**config.mk**
```make
export PLATFORM = asap7
export DESIGN_NAME = regfile_dump_flat
export DESIGN_NICKNAME = d
export VERILOG_FILES = /design/src/rtl/regfile_dump_if.sv /design/src/rtl/regfile_dump.sv /design/src/flat_wrapper.sv
export SDC_FILE = /design/constraint.sdc
export NUM_CORES = 1
export LEC_CHECK = 0
export BUFFER_PORTS_ARGS = -buffer_cell BUFx2_ASAP7_75t_R
export CAP_MARGIN = 20
export CORE_ASPECT_RATIO = 1.5
export CORE_MARGIN = 1.2
export CORE_UTILIZATION = 51
export CORNER = TC
export CTS_CLUSTER_DIAMETER = 10
export DETAILED_ROUTE_END_ITERATION = 7
export PLACE_DENSITY = 0.87
export SLEW_MARGIN = 20
export SYNTH_ARGS = -nofsm -noshare
export SYNTH_HDL_FRONTEND = slang
export SYNTH_SLANG_ARGS = --single-unit
```
**constraint.sdc**
```tcl
# times in ps, capacitances in fF
create_clock -name clk -period 270 [get_ports clk]
set_input_delay 27 -clock clk [delete_from_list [all_inputs] [get_ports clk]]
set_output_delay 27 -clock clk [all_outputs]
set_load 0.5 [all_outputs]
```
**src/rtl/regfile_dump_if.sv**
```systemverilog
// ============================================================================
// Module      : regfile_dump_if
// Description : Valid/ready beat stream from the register dump engine to a
//               debug sink.
// Revision    : 1.0 - initial release
// ============================================================================
`default_nettype none

interface regfile_dump_if;
  logic        out_valid;
  logic        out_ready;
  logic [31:0] out_data;
  logic [4:0]  out_index;
  logic        out_last;

  modport master (
    output out_valid,
    output out_data,
    output out_index,
    output out_last,
    input  out_ready
  );

  modport slave (
    input  out_valid,
    input  out_data,
    input  out_index,
    input  out_last,
    output out_ready
  );
endinterface

`default_nettype wire

```
**src/rtl/regfile_dump.sv**
```systemverilog
// ============================================================================
// Module      : regfile_dump
// Description : Walks register indices FIRST_REG..LAST_REG on a spare
//               register-file read port and streams one beat per register.
//               Define REGFILE_DUMP_CHECKSUM_EN to append an XOR checksum beat.
// Revision    : 1.0 - initial release
// ============================================================================
`default_nettype none

module regfile_dump #(
  parameter int unsigned FIRST_REG = 1,
  parameter int unsigned LAST_REG  = 31
) (
  input  wire logic        clk,
  input  wire logic        reset,
  input  wire logic        start,
  input  wire logic        abort,
  output logic      [4:0]  rf_read_register,
  input  wire logic [31:0] rf_read_data,
  regfile_dump_if.master   stream,
  output logic             busy,
  output logic             done
);

  localparam logic [4:0] c_FIRST_REG = 5'(FIRST_REG);
  localparam logic [4:0] c_LAST_REG  = 5'(LAST_REG);

  typedef enum logic [2:0] {
    c_IDLE = 3'd0,
    c_READ = 3'd1,
    c_SEND = 3'd2,
`ifdef REGFILE_DUMP_CHECKSUM_EN
    c_CSUM = 3'd3,
`endif
    c_DONE = 3'd4
  } state_t;

  state_t      r_state;
  state_t      w_next_state;
  logic [4:0]  r_ptr;
  logic [4:0]  w_next_ptr;
  logic [4:0]  w_next_rf_addr;
  logic [31:0] r_out_data;
  logic [4:0]  r_out_index;
  logic        r_out_last;
  logic        w_out_valid;
  logic        w_ptr_is_last;

`ifdef REGFILE_DUMP_CHECKSUM_EN
  logic [31:0] r_csum;
  assign w_out_valid = (r_state == c_SEND) || (r_state == c_CSUM);
`else
  assign w_out_valid = (r_state == c_SEND);
`endif

  assign w_ptr_is_last = (r_ptr == c_LAST_REG);

  always_comb begin
    w_next_state = r_state;
    w_next_ptr   = r_ptr;
    case (r_state)
      c_IDLE: begin
        if (start && !abort) begin
          w_next_state = c_READ;
          w_next_ptr   = c_FIRST_REG;
        end
      end
      c_READ: w_next_state = c_SEND;
      c_SEND: begin
        if (stream.out_ready) begin
          if (w_ptr_is_last) begin
`ifdef REGFILE_DUMP_CHECKSUM_EN
            w_next_state = c_CSUM;
`else
            w_next_state = c_DONE;
`endif
          end else begin
            w_next_ptr   = r_ptr + 5'd1;
            w_next_state = c_READ;
          end
        end
      end
`ifdef REGFILE_DUMP_CHECKSUM_EN
      c_CSUM: begin
        if (stream.out_ready) begin
          w_next_state = c_DONE;
        end
      end
`endif
      c_DONE:  w_next_state = c_IDLE;
      default: w_next_state = c_IDLE;
    endcase
    // Abort beats any handshake completing in the same cycle.
    if (abort && (r_state != c_IDLE)) begin
      w_next_state = c_IDLE;
    end
    w_next_rf_addr = (w_next_state == c_READ) ? w_next_ptr : 5'd0;
  end

  always_ff @(posedge clk) begin
    if (!reset) begin
      r_state          <= c_IDLE;
      r_ptr            <= 5'd0;
      rf_read_register <= 5'd0;
      r_out_data       <= 32'd0;
      r_out_index      <= 5'd0;
      r_out_last       <= 1'b0;
    end else begin
      r_state          <= w_next_state;
      r_ptr            <= w_next_ptr;
      rf_read_register <= w_next_rf_addr;
      if (r_state == c_READ) begin
        r_out_data  <= rf_read_data;
        r_out_index <= r_ptr;
`ifdef REGFILE_DUMP_CHECKSUM_EN
        r_out_last  <= 1'b0;
`else
        r_out_last  <= w_ptr_is_last;
`endif
      end
`ifdef REGFILE_DUMP_CHECKSUM_EN
      if ((r_state == c_SEND) && (w_next_state == c_CSUM)) begin
        r_out_data  <= r_csum;
        r_out_index <= 5'd0;
        r_out_last  <= 1'b1;
      end
`endif
    end
  end

`ifdef REGFILE_DUMP_CHECKSUM_EN
  always_ff @(posedge clk) begin
    if (!reset) begin
      r_csum <= 32'd0;
    end else if ((r_state == c_IDLE) && start && !abort) begin
      r_csum <= 32'd0;
    end else if (r_state == c_READ) begin
      r_csum <= r_csum ^ rf_read_data;
    end
  end
`endif

  assign stream.out_valid = w_out_valid;
  assign stream.out_data  = r_out_data;
  assign stream.out_index = r_out_index;
  assign stream.out_last  = r_out_last;
  assign busy             = (r_state != c_IDLE);
  assign done             = (r_state == c_DONE);

endmodule

`default_nettype wire

```
**src/flat_wrapper.sv**
```systemverilog
// flat-port wrapper written by rule: the top's interface ports become plain ports
module regfile_dump_flat 
#(
  parameter int unsigned FIRST_REG = 1,
  parameter int unsigned LAST_REG  = 31
)
  (clk, reset, start, abort, rf_read_register, rf_read_data, busy, done, stream_out_valid, stream_out_data, stream_out_index, stream_out_last, stream_out_ready);
  regfile_dump_if stream_i ();
  input  wire logic clk;
  input  wire logic reset;
  input  wire logic start;
  input  wire logic abort;
  output logic      [4:0] rf_read_register;
  input  wire logic [31:0] rf_read_data;
  output logic busy;
  output logic done;
  output wire logic [$bits(stream_i.out_valid)-1:0] stream_out_valid;
  output wire logic [$bits(stream_i.out_data)-1:0] stream_out_data;
  output wire logic [$bits(stream_i.out_index)-1:0] stream_out_index;
  output wire logic [$bits(stream_i.out_last)-1:0] stream_out_last;
  input wire logic [$bits(stream_i.out_ready)-1:0] stream_out_ready;
  assign stream_out_valid = stream_i.out_valid;
  assign stream_out_data = stream_i.out_data;
  assign stream_out_index = stream_i.out_index;
  assign stream_out_last = stream_i.out_last;
  assign stream_i.out_ready = stream_out_ready;
  regfile_dump #(.FIRST_REG(FIRST_REG), .LAST_REG(LAST_REG)) u_core (.clk(clk), .reset(reset), .start(start), .abort(abort), .rf_read_register(rf_read_register), .rf_read_data(rf_read_data), .stream(stream_i), .busy(busy), .done(done));
endmodule
```
==> load_flow_metrics.sql, run 1 <==
INSERT INTO impl_metrics (metric_group, metric, value, unit) VALUES
('worst_setup_path', 'slowest_delay', '84', 'ps'),
('detailed_routing', 'avgRoutedWirePerCell', '1.501', 'um'),
('clock_network', 'tritoncts_clock_tree', 'built', ''),
('detailed_routing', 'postRouteWirelength', '629', 'um'),
('worst_setup_path', 'path_depth', '4', ''),
('final_layout', 'layout_common_cells', 'BUFx2_ASAP7_75t_R, INVx1_ASAP7_75t_R, DFFHQNx1_ASAP7_75t_R', ''),
('hold_path', 'worstHoldPathCells', '4', ''),
('sta', 'min_period', '237.9', 'ps'),
('placed_design', 'dpl_cell_area', '37.91', 'um2'),
('clock_network', 'cts_sinks', '51', ''),
('final_layout', 'layout_commonest_cell', 'BUFx2_ASAP7_75t_R', ''),
('clock_network', 'cts-buffers-inserted', '5', ''),
('sta', 'drv_slew', '0', ''),
('logic_synthesis', 'synthesis.nets', '274', ''),
('final_layout', 'finalCoreUtilization', '0.7079', ''),
('hold_path', 'hp-start', 'abort', ''),
('pwr', 'powerDensity', '10390', 'nW/um2'),
('final_layout', 'layout.area.seq', '14.87', 'um2'),
('die', 'fp-row-count', '34', ''),
('detailed_routing', 'num_vias', '2362', ''),
('die', 'dieArea', '104.7', 'um2'),
('worst_setup_path', 'cp_slowest_cell', 'DFFHQNx1_ASAP7_75t_R', ''),
('worst_setup_path', 'critical_path_buf_inv_count', '1', ''),
('final_layout', 'layout-area-overhead-vs-synth', '32.52', '%'),
('hold_path', 'min_delay_worst_endpoint', 'u_core.r_state[1]', ''),
('logic_synthesis', 'synth.yosys.seq_area_share', '0.4800', ''),
('worst_setup_path', 'worst-endpoint-arrival', '282', 'ps'),
('clock_network', 'post_cts_resized', '0', ''),
('logic_synthesis', 'syn-mean-instance-area', '0.1307', 'um2'),
('worst_setup_path', 'worstPathMaxFanout', '40', ''),
('clock_network', 'clk_pin_slew', '43', 'ps'),
('logic_synthesis', 'combined_area_of_all_synthesized_cells', '30.98', 'um2'),
('logic_synthesis', 'yosysWarningCount', '1', ''),
('sta', 'tns', '0', 'ps'),
('hold_path', 'hold_class', 'input pin to flop', ''),
('worst_setup_path', 'worst_path_cell_chain', 'OR3x1 > BUFx6f > NAND2x1 > OA211x2', ''),
('global_route', 'grt_pass1_wl', '1.016', 'mm'),
('worst_setup_path', 'worst_ep_required_time', '314', 'ps'),
('final_layout', 'multi_input_logic_area', '12.12', 'um2'),
('worst_setup_path', 'reg_to_reg_critical_path_endpoint', 'u_core.stream.out_data[23]', ''),
('detailed_routing', 'detail_route.iter0.violations', '81', ''),
('die', 'start_util', '0.5342', ''),
('die', 'floorplan.io_pins', '83', ''),
('pwr', 'vdd_drop_max', '3644', 'uV'),
('clock_network', 'cts.path.max_buffers', '2', ''),
('detailed_routing', 'drt_first_pass_iters', '2', ''),
('detailed_routing', 'routed_via_density', '5.637', ''),
('worst_setup_path', 'critPathCaptureType', 'flop', ''),
('sta', 'rsz0062_at_grt', 'false', ''),
('detailed_routing', 'antenna_left', '0', ''),
('status', 'outcome', 'completed', ''),
('global_route', 'grt_pass1_vias', '2315', ''),
('clock_network', 'root_buffer', 'BUFx2_ASAP7_75t_R', ''),
('final_layout', 'nFillCells', '299', ''),
('final_layout', 'final_instance_area', '41.06', 'um2'),
('worst_setup_path', 'ff2ff_setup_slack', '32', 'ps'),
('sta', 'timing_hold_violations_final', '0', ''),
('logic_synthesis', 'count_of_state_elements_after_synthesis', '51', ''),
('placed_design', 'io_buffer_count', '82', ''),
('pwr', 'cellLeakagePower', '37.61', 'nW'),
('worst_setup_path', 'r2r-start', 'u_core.r_state[0]', ''),
('flow_run', 'drv_cap', '0', ''),
('detailed_routing', 'drc', '0', ''),
('final_layout', 'antenna-diode-count', '0', ''),
('global_route', 'gr-total-overflow', '0', ''),
('sta', 'setup-violations-final', '0', ''),
('sta', 'clock-skew-final', '6.106', 'ps'),
('sta', 'highest_achievable_clock_rate', '4203', 'MHz'),
('final_layout', 'nNetsFinal', '387', ''),
('final_layout', 'drive_gt1_frac', '0.5185', ''),
('logic_synthesis', 'postSynth.asyncResetShare', '0', '');
[stage by stage]
step	setup WS [ps]	hold slack (ps)	instances	power, mW
5_1_grt	21.66	0.1275	419	0.4397
2_1_floorplan	32.56	34.51	237	0.3036
4_1_cts	31.66	1.791	419	0.4283
3_3_place_gp	39.34	57.56	377	0.3250
6_report	32.06	3.294	419	0.4266
3_5_place_dp	33.85	56.51	377	0.3260
[routing by layer]
layer	global-route usage	wire length, um
M4	0.01950	46
M6	0	0
M7	0	0
M2	0.1596	231
M5	0.03780	47
M3	0.1487	304
[layout make-up]
cell class | instances | share of cell area
clock buffers | 8 | 0.01634
inverters | 54 | 0.05859
multi-input cells | 117 | 0.2951
flip-flops and latches | 51 | 0.3622
well taps | 68 | 0.04830
repair buffers | 121 | 0.2195
[repair_timing]
action	CTS	global route
hold endpoints to repair	34	0
hold buffers	34	0
setup endpoints to repair	0	0
setup buffers	0	0
[kinds of logic (layout without fill, tap and decap cells)]
logic type | after synthesis | count (layout) | synth area share
buffers and inverters | 69 | 183 | 0.1289
and+or+nand+nor | 68 | 68 | 0.2066
DFF | 51 | 51 | 0.4800
AOI/OAI and AO/OA | 49 | 49 | 0.1845
[state kept, by name (all words and copies together), names as in the netlist]
signal,flops
u_core.r_ptr,5
u_core.stream.out_last,1
u_core.rf_read_register,5
u_core.stream.out_index,5
u_core.stream.out_data,32
u_core.r_state,3
[cells in the mapped netlist, types with 2 or more instances]
library cell | n | area share
AO21x1_ASAP7_75t_R | 2 | 0.0056
OAI21x1_ASAP7_75t_R | 2 | 0.0075
OR3x1_ASAP7_75t_R | 5 | 0.014
DFFHQNx1_ASAP7_75t_R | 51 | 0.48
OA21x2_ASAP7_75t_R | 2 | 0.0066
OA211x2_ASAP7_75t_R | 38 | 0.14
OR2x2_ASAP7_75t_R | 3 | 0.0085
NAND2x1_ASAP7_75t_R | 39 | 0.11
AOI21x1_ASAP7_75t_R | 2 | 0.0075
BUFx2_ASAP7_75t_R | 5 | 0.012
INVx1_ASAP7_75t_R | 53 | 0.075
AND4x1_ASAP7_75t_R | 2 | 0.0066
BUFx6f_ASAP7_75t_R | 6 | 0.028
BUFx3_ASAP7_75t_R | 4 | 0.011
AND2x2_ASAP7_75t_R | 5 | 0.014
NOR2x1_ASAP7_75t_R | 2 | 0.0056
AND3x1_ASAP7_75t_R | 5 | 0.014
[power breakdown]
part	internal (mW)	leakage, nW	switching (mW)	total [mW]
Clock	0.0360	0.682	0.0662	0.102
Sequential	0.239	11.3	0.00909	0.248
Combinational	0.0442	25.6	0.0318	0.0761
[how the worst max path moves through the flow]
stage	slack [ps]	endpoint	from
after floorplan	33	u_core.rf_read_register[1]	u_core.r_ptr[0]
after global placement	39	u_core.rf_read_register[1]	u_core.r_ptr[0]
after detailed placement	34	u_core.rf_read_register[1]	u_core.r_ptr[0]
after CTS	32	stream_out_valid	u_core.r_state[0]
after global routing	22	stream_out_valid	u_core.r_state[0]
final	32	u_core.stream.out_data[23]	u_core.r_state[0]
[worst reg2reg max path, delay by kind of cell (launching register included)]
kind	cells	stage delay (ps)
flip-flops	1	84
AND/OR/NAND/NOR	2	77
buffers and inverters	1	36
AO/OA/AOI/OAI	1	30
No activity file was read; power rests on OpenSTA's default activity.
==> inputs of run 2 (changes only) <==
--- a/config.mk
+++ b/config.mk
@@ -13,7 +13,8 @@
 export CORNER = TC
 export CTS_CLUSTER_DIAMETER = 10
 export DETAILED_ROUTE_END_ITERATION = 7
-export PLACE_DENSITY = 0.87
+export MAX_ROUTING_LAYER = M5
+export PLACE_DENSITY_LB_ADDON = 0.1
 export SLEW_MARGIN = 20
 export SYNTH_ARGS = -nofsm -noshare
 export SYNTH_HDL_FRONTEND = slang
==> load_flow_metrics.sql, run 2 (same netlist as run 1, synthesis figures left out) <==
INSERT INTO impl_metrics (metric_group, metric, value, unit) VALUES
('sta', 'clock-skew-final', '6.551', 'ps'),
('final_layout', 'final_instance_area', '41.20', 'um2'),
('clock_network', 'clkLatencyLatePin', '57', 'ps'),
('sta', 'rsz0062_at_grt', 'false', ''),
('worst_setup_path', 'worstPathMaxFanout', '40', ''),
('worst_setup_path', 'worstSetupStartpointType', 'flop', ''),
('global_route', 'gr-total-overflow', '0', ''),
('detailed_routing', 'avgRoutedWirePerCell', '1.442', 'um'),
('die', 'core_area', '58.00', 'um2'),
('sta', 'worst_setup_margin', '15.09', 'ps'),
('final_layout', 'nNetsFinal', '389', ''),
('detailed_routing', 'postRouteWirelength', '607', 'um'),
('worst_setup_path', 'worstSetupPathType', 'flop to flop', ''),
('flow_run', 'drv_cap', '0', ''),
('sta', 'timing_hold_violations_final', '0', ''),
('die', 'floorplan.io_pins', '83', ''),
('detailed_routing', 'num_vias', '2366', ''),
('final_layout', 'finalNonFillerCells', '421', ''),
('pwr', 'cellLeakagePower', '37.82', 'nW'),
('sta', 'setup-violations-final', '0', ''),
('placed_design', 'preCtsSetupSlack', '24.51', 'ps'),
('global_route', 'grt_pass1_vias', '2333', ''),
('final_layout', 'largest_reg_flops', '32', ''),
('clock_network', 'cts_max_level', '2', ''),
('global_route', 'grt_pass1_wl', '994', 'um'),
('placed_design', 'gp_congestion', '0.5480', ''),
('pwr', 'totalPowerFinal', '0.4267', 'mW'),
('placed_design', 'hpwlAfterDp', '432.7', 'um'),
('detailed_routing', 'drt_first_pass_iters', '2', ''),
('clock_network', 'root_buffer', 'BUFx2_ASAP7_75t_R', ''),
('clock_network', 'clk_pin_slew', '44', 'ps'),
('clock_network', 'tritoncts_clock_tree', 'built', ''),
('sta', 'drv_slew', '0', ''),
('pwr', 'vdd_drop_max', '2510', 'uV'),
('die', 'fp-row-count', '34', ''),
('worst_setup_path', 'worst-endpoint-arrival', '300', 'ps'),
('global_route', 'track_usage', '0.09564', ''),
('sta', 'relSlewSlack', '0.7149', ''),
('die', 'start_util', '0.5342', ''),
('clock_network', 'cts-buffers-inserted', '5', ''),
('worst_setup_path', 'worst_ep_required_time', '315', 'ps'),
('worst_setup_path', 'r2r.worst_path.cells', '5', ''),
('sta', 'period_share', '0.9441', ''),
('sta', 'highest_achievable_clock_rate', '3923', 'MHz'),
('final_layout', 'drive_gt1_frac', '0.5212', ''),
('sta', 'worst_pin_slew', '91.23', 'ps'),
('hold_path', 'hold_class', 'input pin to flop', ''),
('placed_design', 'placed_cells_incl_taps', '377', ''),
('clock_network', 'cts.path.max_buffers', '2', ''),
('clock_network', 'cts_sinks', '51', ''),
('final_layout', 'layout_commonest_cell', 'BUFx2_ASAP7_75t_R', ''),
('detailed_routing', 'antenna_left', '0', ''),
('die', 'vertical_die_dimension', '11.95', 'um'),
('pwr', 'powerDensity', '10360', 'nW/um2'),
('placed_design', 'io_buffer_count', '82', ''),
('die', 'dieArea', '104.7', 'um2'),
('final_layout', 'nFillCells', '336', ''),
('detailed_routing', 'routed_via_density', '5.620', ''),
('placed_design', 'dpl_cell_area', '37.91', 'um2'),
('worst_setup_path', 'critPathCaptureType', 'flop', ''),
('detailed_routing', 'drc', '0', ''),
('die', 'die_w', '8.763', 'um'),
('sta', 'min_period', '254.9', 'ps'),
('hold_path', 'worstHoldPathCells', '4', ''),
('final_layout', 'layout_common_cells', 'BUFx2_ASAP7_75t_R, INVx1_ASAP7_75t_R, DFFHQNx1_ASAP7_75t_R', ''),
('clock_network', 'post_cts_resized', '0', ''),
('global_route', 'grt_start_max_net_pins', '43', ''),
('final_layout', 'antenna-diode-count', '0', ''),
('sta', 'tns', '0', 'ps'),
('status', 'outcome', 'completed', ''),
('final_layout', 'layout-area-overhead-vs-synth', '32.99', '%'),
('detailed_routing', 'detail_route.iter0.violations', '57', '');
-- run 2: cell types whose count changed in the layout (fill, tap and decap cells not counted) --
cell and delta:
BUFx2_ASAP7_75t_R +2
-- run 2: power breakdown --
group / internal [mW] / leakage [nW] / switching [mW] / total, mW
sequential: 0.239 / 11.3 / 0.00954 / 0.249
combinational: 0.0443 / 25.8 / 0.0306 / 0.0750
clock: 0.0360 / 0.682 / 0.0669 / 0.103
-- run 2: critical path: stages (launching register included) --
cell                  delay [ps]
DFFHQNx1_ASAP7_75t_R          95
INVx4_ASAP7_75t_R             14
OR3x1_ASAP7_75t_R             39
BUFx6f_ASAP7_75t_R            39
NAND2x1_ASAP7_75t_R           19
OA211x2_ASAP7_75t_R           28
-- run 2: routing by layer --
layer,global-route usage,wire (um),vias up
M2,0.1388,217,1204
M3,0.1557,297,123
M6,-,0,0
M4,0.02535,43,50
M1,-,-,989
M7,-,0,-
M5,0.03821,48,0
-- run 2: stage by stage --
| stage | utilization | hold slack (ps) |
|---|---|---|
| after floorplan | - | 34.51 |
| after detailed placement | 0.6536 | 55.51 |
| after global routing | 0.7104 | 3.615 |
| after global placement | 0.6536 | 55.75 |
| final | 0.7104 | 4.477 |
| after CTS | 0.7104 | 3.865 |
-- run 2: area by class of cell --
class	count	area, um2	area share
inverters	54	2.406	0.05839
repair buffers	123	9.156	0.2222
well taps	68	1.983	0.04812
multi-input cells	117	12.12	0.2941
clock buffers	8	0.6707	0.01628
flip-flops and latches	51	14.87	0.3609
-- run 2: timing repair --
action | in CTS | in global routing
hold buffers | 36 | 0
endpoints found under the hold margin | 35 | 0
setup buffers | 0 | 0
setup endpoints to repair | 0 | 0
-- run 2: worst paths after layout --
check	slack, ps	from	endpoint
worst min register to register	74	u_core.r_ptr[3]	u_core.rf_read_register[3]
worst max register to register	15	u_core.r_state[1]	u_core.stream.out_data[24]
worst max-delay path	15	u_core.r_state[1]	u_core.stream.out_data[24]
worst min-delay path	4	reset	u_core.r_ptr[0]
==> inputs of run 3 (changes only) <==
--- a/config.mk
+++ b/config.mk
@@ -13,7 +13,8 @@
 export CORNER = TC
 export CTS_CLUSTER_DIAMETER = 10
 export DETAILED_ROUTE_END_ITERATION = 7
-export MAX_ROUTING_LAYER = M5
+export GPL_TIMING_DRIVEN = 0
+export HOLD_SLACK_MARGIN = 5.0
 export PLACE_DENSITY_LB_ADDON = 0.1
 export SLEW_MARGIN = 20
 export SYNTH_ARGS = -nofsm -noshare
==> load_flow_metrics.sql, run 3 (same netlist as run 1, synthesis figures left out) <==
INSERT INTO impl_metrics (metric_group, metric, value, unit) VALUES
('placed_design', 'dpl_cell_area', '38.94', 'um2'),
('die', 'fp-row-count', '34', ''),
('placed_design', 'gp_congestion', '0.5223', ''),
('sta', 'rsz0062_at_grt', 'false', ''),
('clock_network', 'post_cts_setup_buffer_count', '0', ''),
('final_layout', 'layout_commonest_cell', 'BUFx2_ASAP7_75t_R', ''),
('worst_setup_path', 'worstSetupPathType', 'flop to flop', ''),
('worst_setup_path', 'critPathCaptureType', 'flop', ''),
('sta', 'setup-violations-final', '0', ''),
('placed_design', 'hpwlAfterDp', '487.9', 'um'),
('final_layout', 'layout-area-overhead-vs-synth', '36.33', '%'),
('placed_design', 'io_buffer_count', '82', ''),
('detailed_routing', 'avgRoutedWirePerCell', '1.522', 'um'),
('worst_setup_path', 'worst_path_cell_chain', 'OR5x2 > AND5x1 > OA21x2 > BUFx6f > AND4x2', ''),
('pwr', 'vdd_drop_max', '2877', 'uV'),
('final_layout', 'finalNonFillerCells', '431', ''),
('detailed_routing', 'detail_route.iter0.violations', '54', ''),
('clock_network', 'tritoncts_clock_tree', 'built', ''),
('worst_setup_path', 'cp_slowest_cell', 'DFFHQNx1_ASAP7_75t_R', ''),
('clock_network', 'cts.path.max_buffers', '2', ''),
('sta', 'period_share', '0.9258', ''),
('clock_network', 'cts-buffers-inserted', '5', ''),
('detailed_routing', 'drt_first_pass_iters', '2', ''),
('sta', 'clock-skew-final', '5.236', 'ps'),
('sta', 'relSlewSlack', '0.7922', ''),
('global_route', 'track_usage', '0.07923', ''),
('clock_network', 'cts_max_level', '2', ''),
('final_layout', 'antenna-diode-count', '0', ''),
('worst_setup_path', 'worstPathMaxFanout', '7', ''),
('pwr', 'total_switching_power', '0.1094', 'mW'),
('clock_network', 'root_buffer', 'BUFx2_ASAP7_75t_R', ''),
('final_layout', 'final_instance_area', '42.24', 'um2'),
('die', 'core_area', '58.00', 'um2'),
('sta', 'tns', '0', 'ps'),
('detailed_routing', 'num_vias', '2439', ''),
('final_layout', 'drive_gt1_frac', '0.5344', ''),
('detailed_routing', 'routed_via_density', '5.659', ''),
('global_route', 'grt_pass1_wl', '1.068', 'mm'),
('pwr', 'cellLeakagePower', '39.75', 'nW'),
('die', 'vertical_die_dimension', '11.95', 'um'),
('status', 'outcome', 'completed', ''),
('flow_run', 'drv_cap', '0', ''),
('die', 'start_util', '0.5342', ''),
('sta', 'timing_hold_violations_final', '0', ''),
('global_route', 'gr-total-overflow', '0', ''),
('sta', 'drv_slew', '0', ''),
('worst_setup_path', 'critPathTopFamily', 'simple AND/OR/NAND/NOR gates', ''),
('pwr', 'powerDensity', '10250', 'nW/um2'),
('worst_setup_path', 'critical_path_buf_inv_count', '1', ''),
('worst_setup_path', 'worstSetupStartpointType', 'flop', ''),
('global_route', 'grt_pass1_vias', '2394', ''),
('worst_setup_path', 'worst-endpoint-arrival', '298', 'ps'),
('hold_path', 'hold_class', 'input pin to flop', ''),
('final_layout', 'largest_reg_flops', '32', ''),
('pwr', 'part_of_the_power_in_the_clock_network', '0.239', ''),
('sta', 'highest_achievable_clock_rate', '4000', 'MHz'),
('sta', 'worst_pin_slew', '66.50', 'ps'),
('worst_setup_path', 'slowest_delay', '79', 'ps'),
('detailed_routing', 'drc', '0', ''),
('die', 'dieArea', '104.7', 'um2'),
('pwr', 'pwr-share-seq', '0.574', ''),
('global_route', 'grt_start_max_net_pins', '15', ''),
('detailed_routing', 'postRouteWirelength', '656', 'um'),
('clock_network', 'post_cts_resized', '0', ''),
('worst_setup_path', 'worst_ep_required_time', '318', 'ps'),
('final_layout', 'nNetsFinal', '399', ''),
('final_layout', 'layout_common_cells', 'BUFx2_ASAP7_75t_R, INVx1_ASAP7_75t_R, DFFHQNx1_ASAP7_75t_R', ''),
('pwr', 'internal-power', '0.3234', 'mW'),
('sta', 'min_period', '250.0', 'ps'),
('pwr', 'power.share.switching', '0.2527', ''),
('pwr', 'power.combinational.fraction', '0.187', ''),
('final_layout', 'finalCoreUtilization', '0.7283', ''),
('final_layout', 'nFillCells', '325', ''),
('placed_design', 'placed_cells_incl_taps', '387', ''),
('clock_network', 'clk_pin_slew', '44', 'ps'),
('die', 'floorplan.io_pins', '83', ''),
('detailed_routing', 'antenna_left', '0', ''),
('clock_network', 'cts.hold.buffers_added', '36', ''),
('clock_network', 'cts_sinks', '51', ''),
('pwr', 'totalPowerFinal', '0.4328', 'mW'),
('clock_network', 'clkLatencyLatePin', '56', 'ps'),
('die', 'die_w', '8.763', 'um');
run 3: changes by cell type in the layout (fill, tap and decap cells not counted):
cell / before / now
BUFx3_ASAP7_75t_R: 3 / 4
BUFx6f_ASAP7_75t_R: 2 / 6
BUFx2_ASAP7_75t_R: 124 / 129
run 3: power groups by stage:
stage / clock, mW / combinational [mW] / sequential (mW)
finish: 0.103 / 0.0811 / 0.248
global placement: 0 / 0.0720 / 0.258
detailed placement: 0 / 0.0725 / 0.259
global route: 0.111 / 0.0859 / 0.249
CTS: 0.105 / 0.0817 / 0.248
floorplan: 0 / 0.0459 / 0.258
run 3: final cells by class:
cell class | instances | area, um2 | share of cell area
inverters | 54 | 2.406 | 0.05696
flip-flops and latches | 51 | 14.87 | 0.3521
repair buffers | 118 | 8.602 | 0.2037
clock buffers | 8 | 0.6707 | 0.01588
multi-input cells | 117 | 12.12 | 0.2868
plain buffers | 15 | 1.589 | 0.03763
well taps | 68 | 1.983 | 0.04695
run 3: worst reg2reg max path: stages (launching register included):
cell and delay [ps]:
DFFHQNx1_ASAP7_75t_R 79, OR5x2_ASAP7_75t_R 37, AND5x1_ASAP7_75t_R 46, OA21x2_ASAP7_75t_R 26
BUFx6f_ASAP7_75t_R 18, AND4x2_ASAP7_75t_R 35
run 3: per-stage QoR:
step                worst slack [ps]  hold WS, ps
floorplan                      32.56        34.51
CTS                            21.41        10.19
global route                   14.65        7.430
detailed placement             21.54        61.50
finish                         20.02        11.82
global placement               20.84        60.94
run 3: final timing paths:
path,start,to,slack (ps),cells past startpoint
hold / removal,rf_read_data[25],u_core.stream.out_data[25],12,3
setup reg to reg,u_core.r_ptr[0],u_core.rf_read_register[1],20,5
hold reg to reg,u_core.r_ptr[3],u_core.rf_read_register[3],73,2
setup / recovery,u_core.r_ptr[0],u_core.rf_read_register[1],20,5
run 3: routing by layer:
metal	up-vias	wire (um)	GRT usage
M1	1009	-	-
M2	1250	226	0.1489
M3	129	329	0.1739
M4	51	48	0.02340
M5	0	51	0.03985
M6	0	0	0
M7	-	0	0
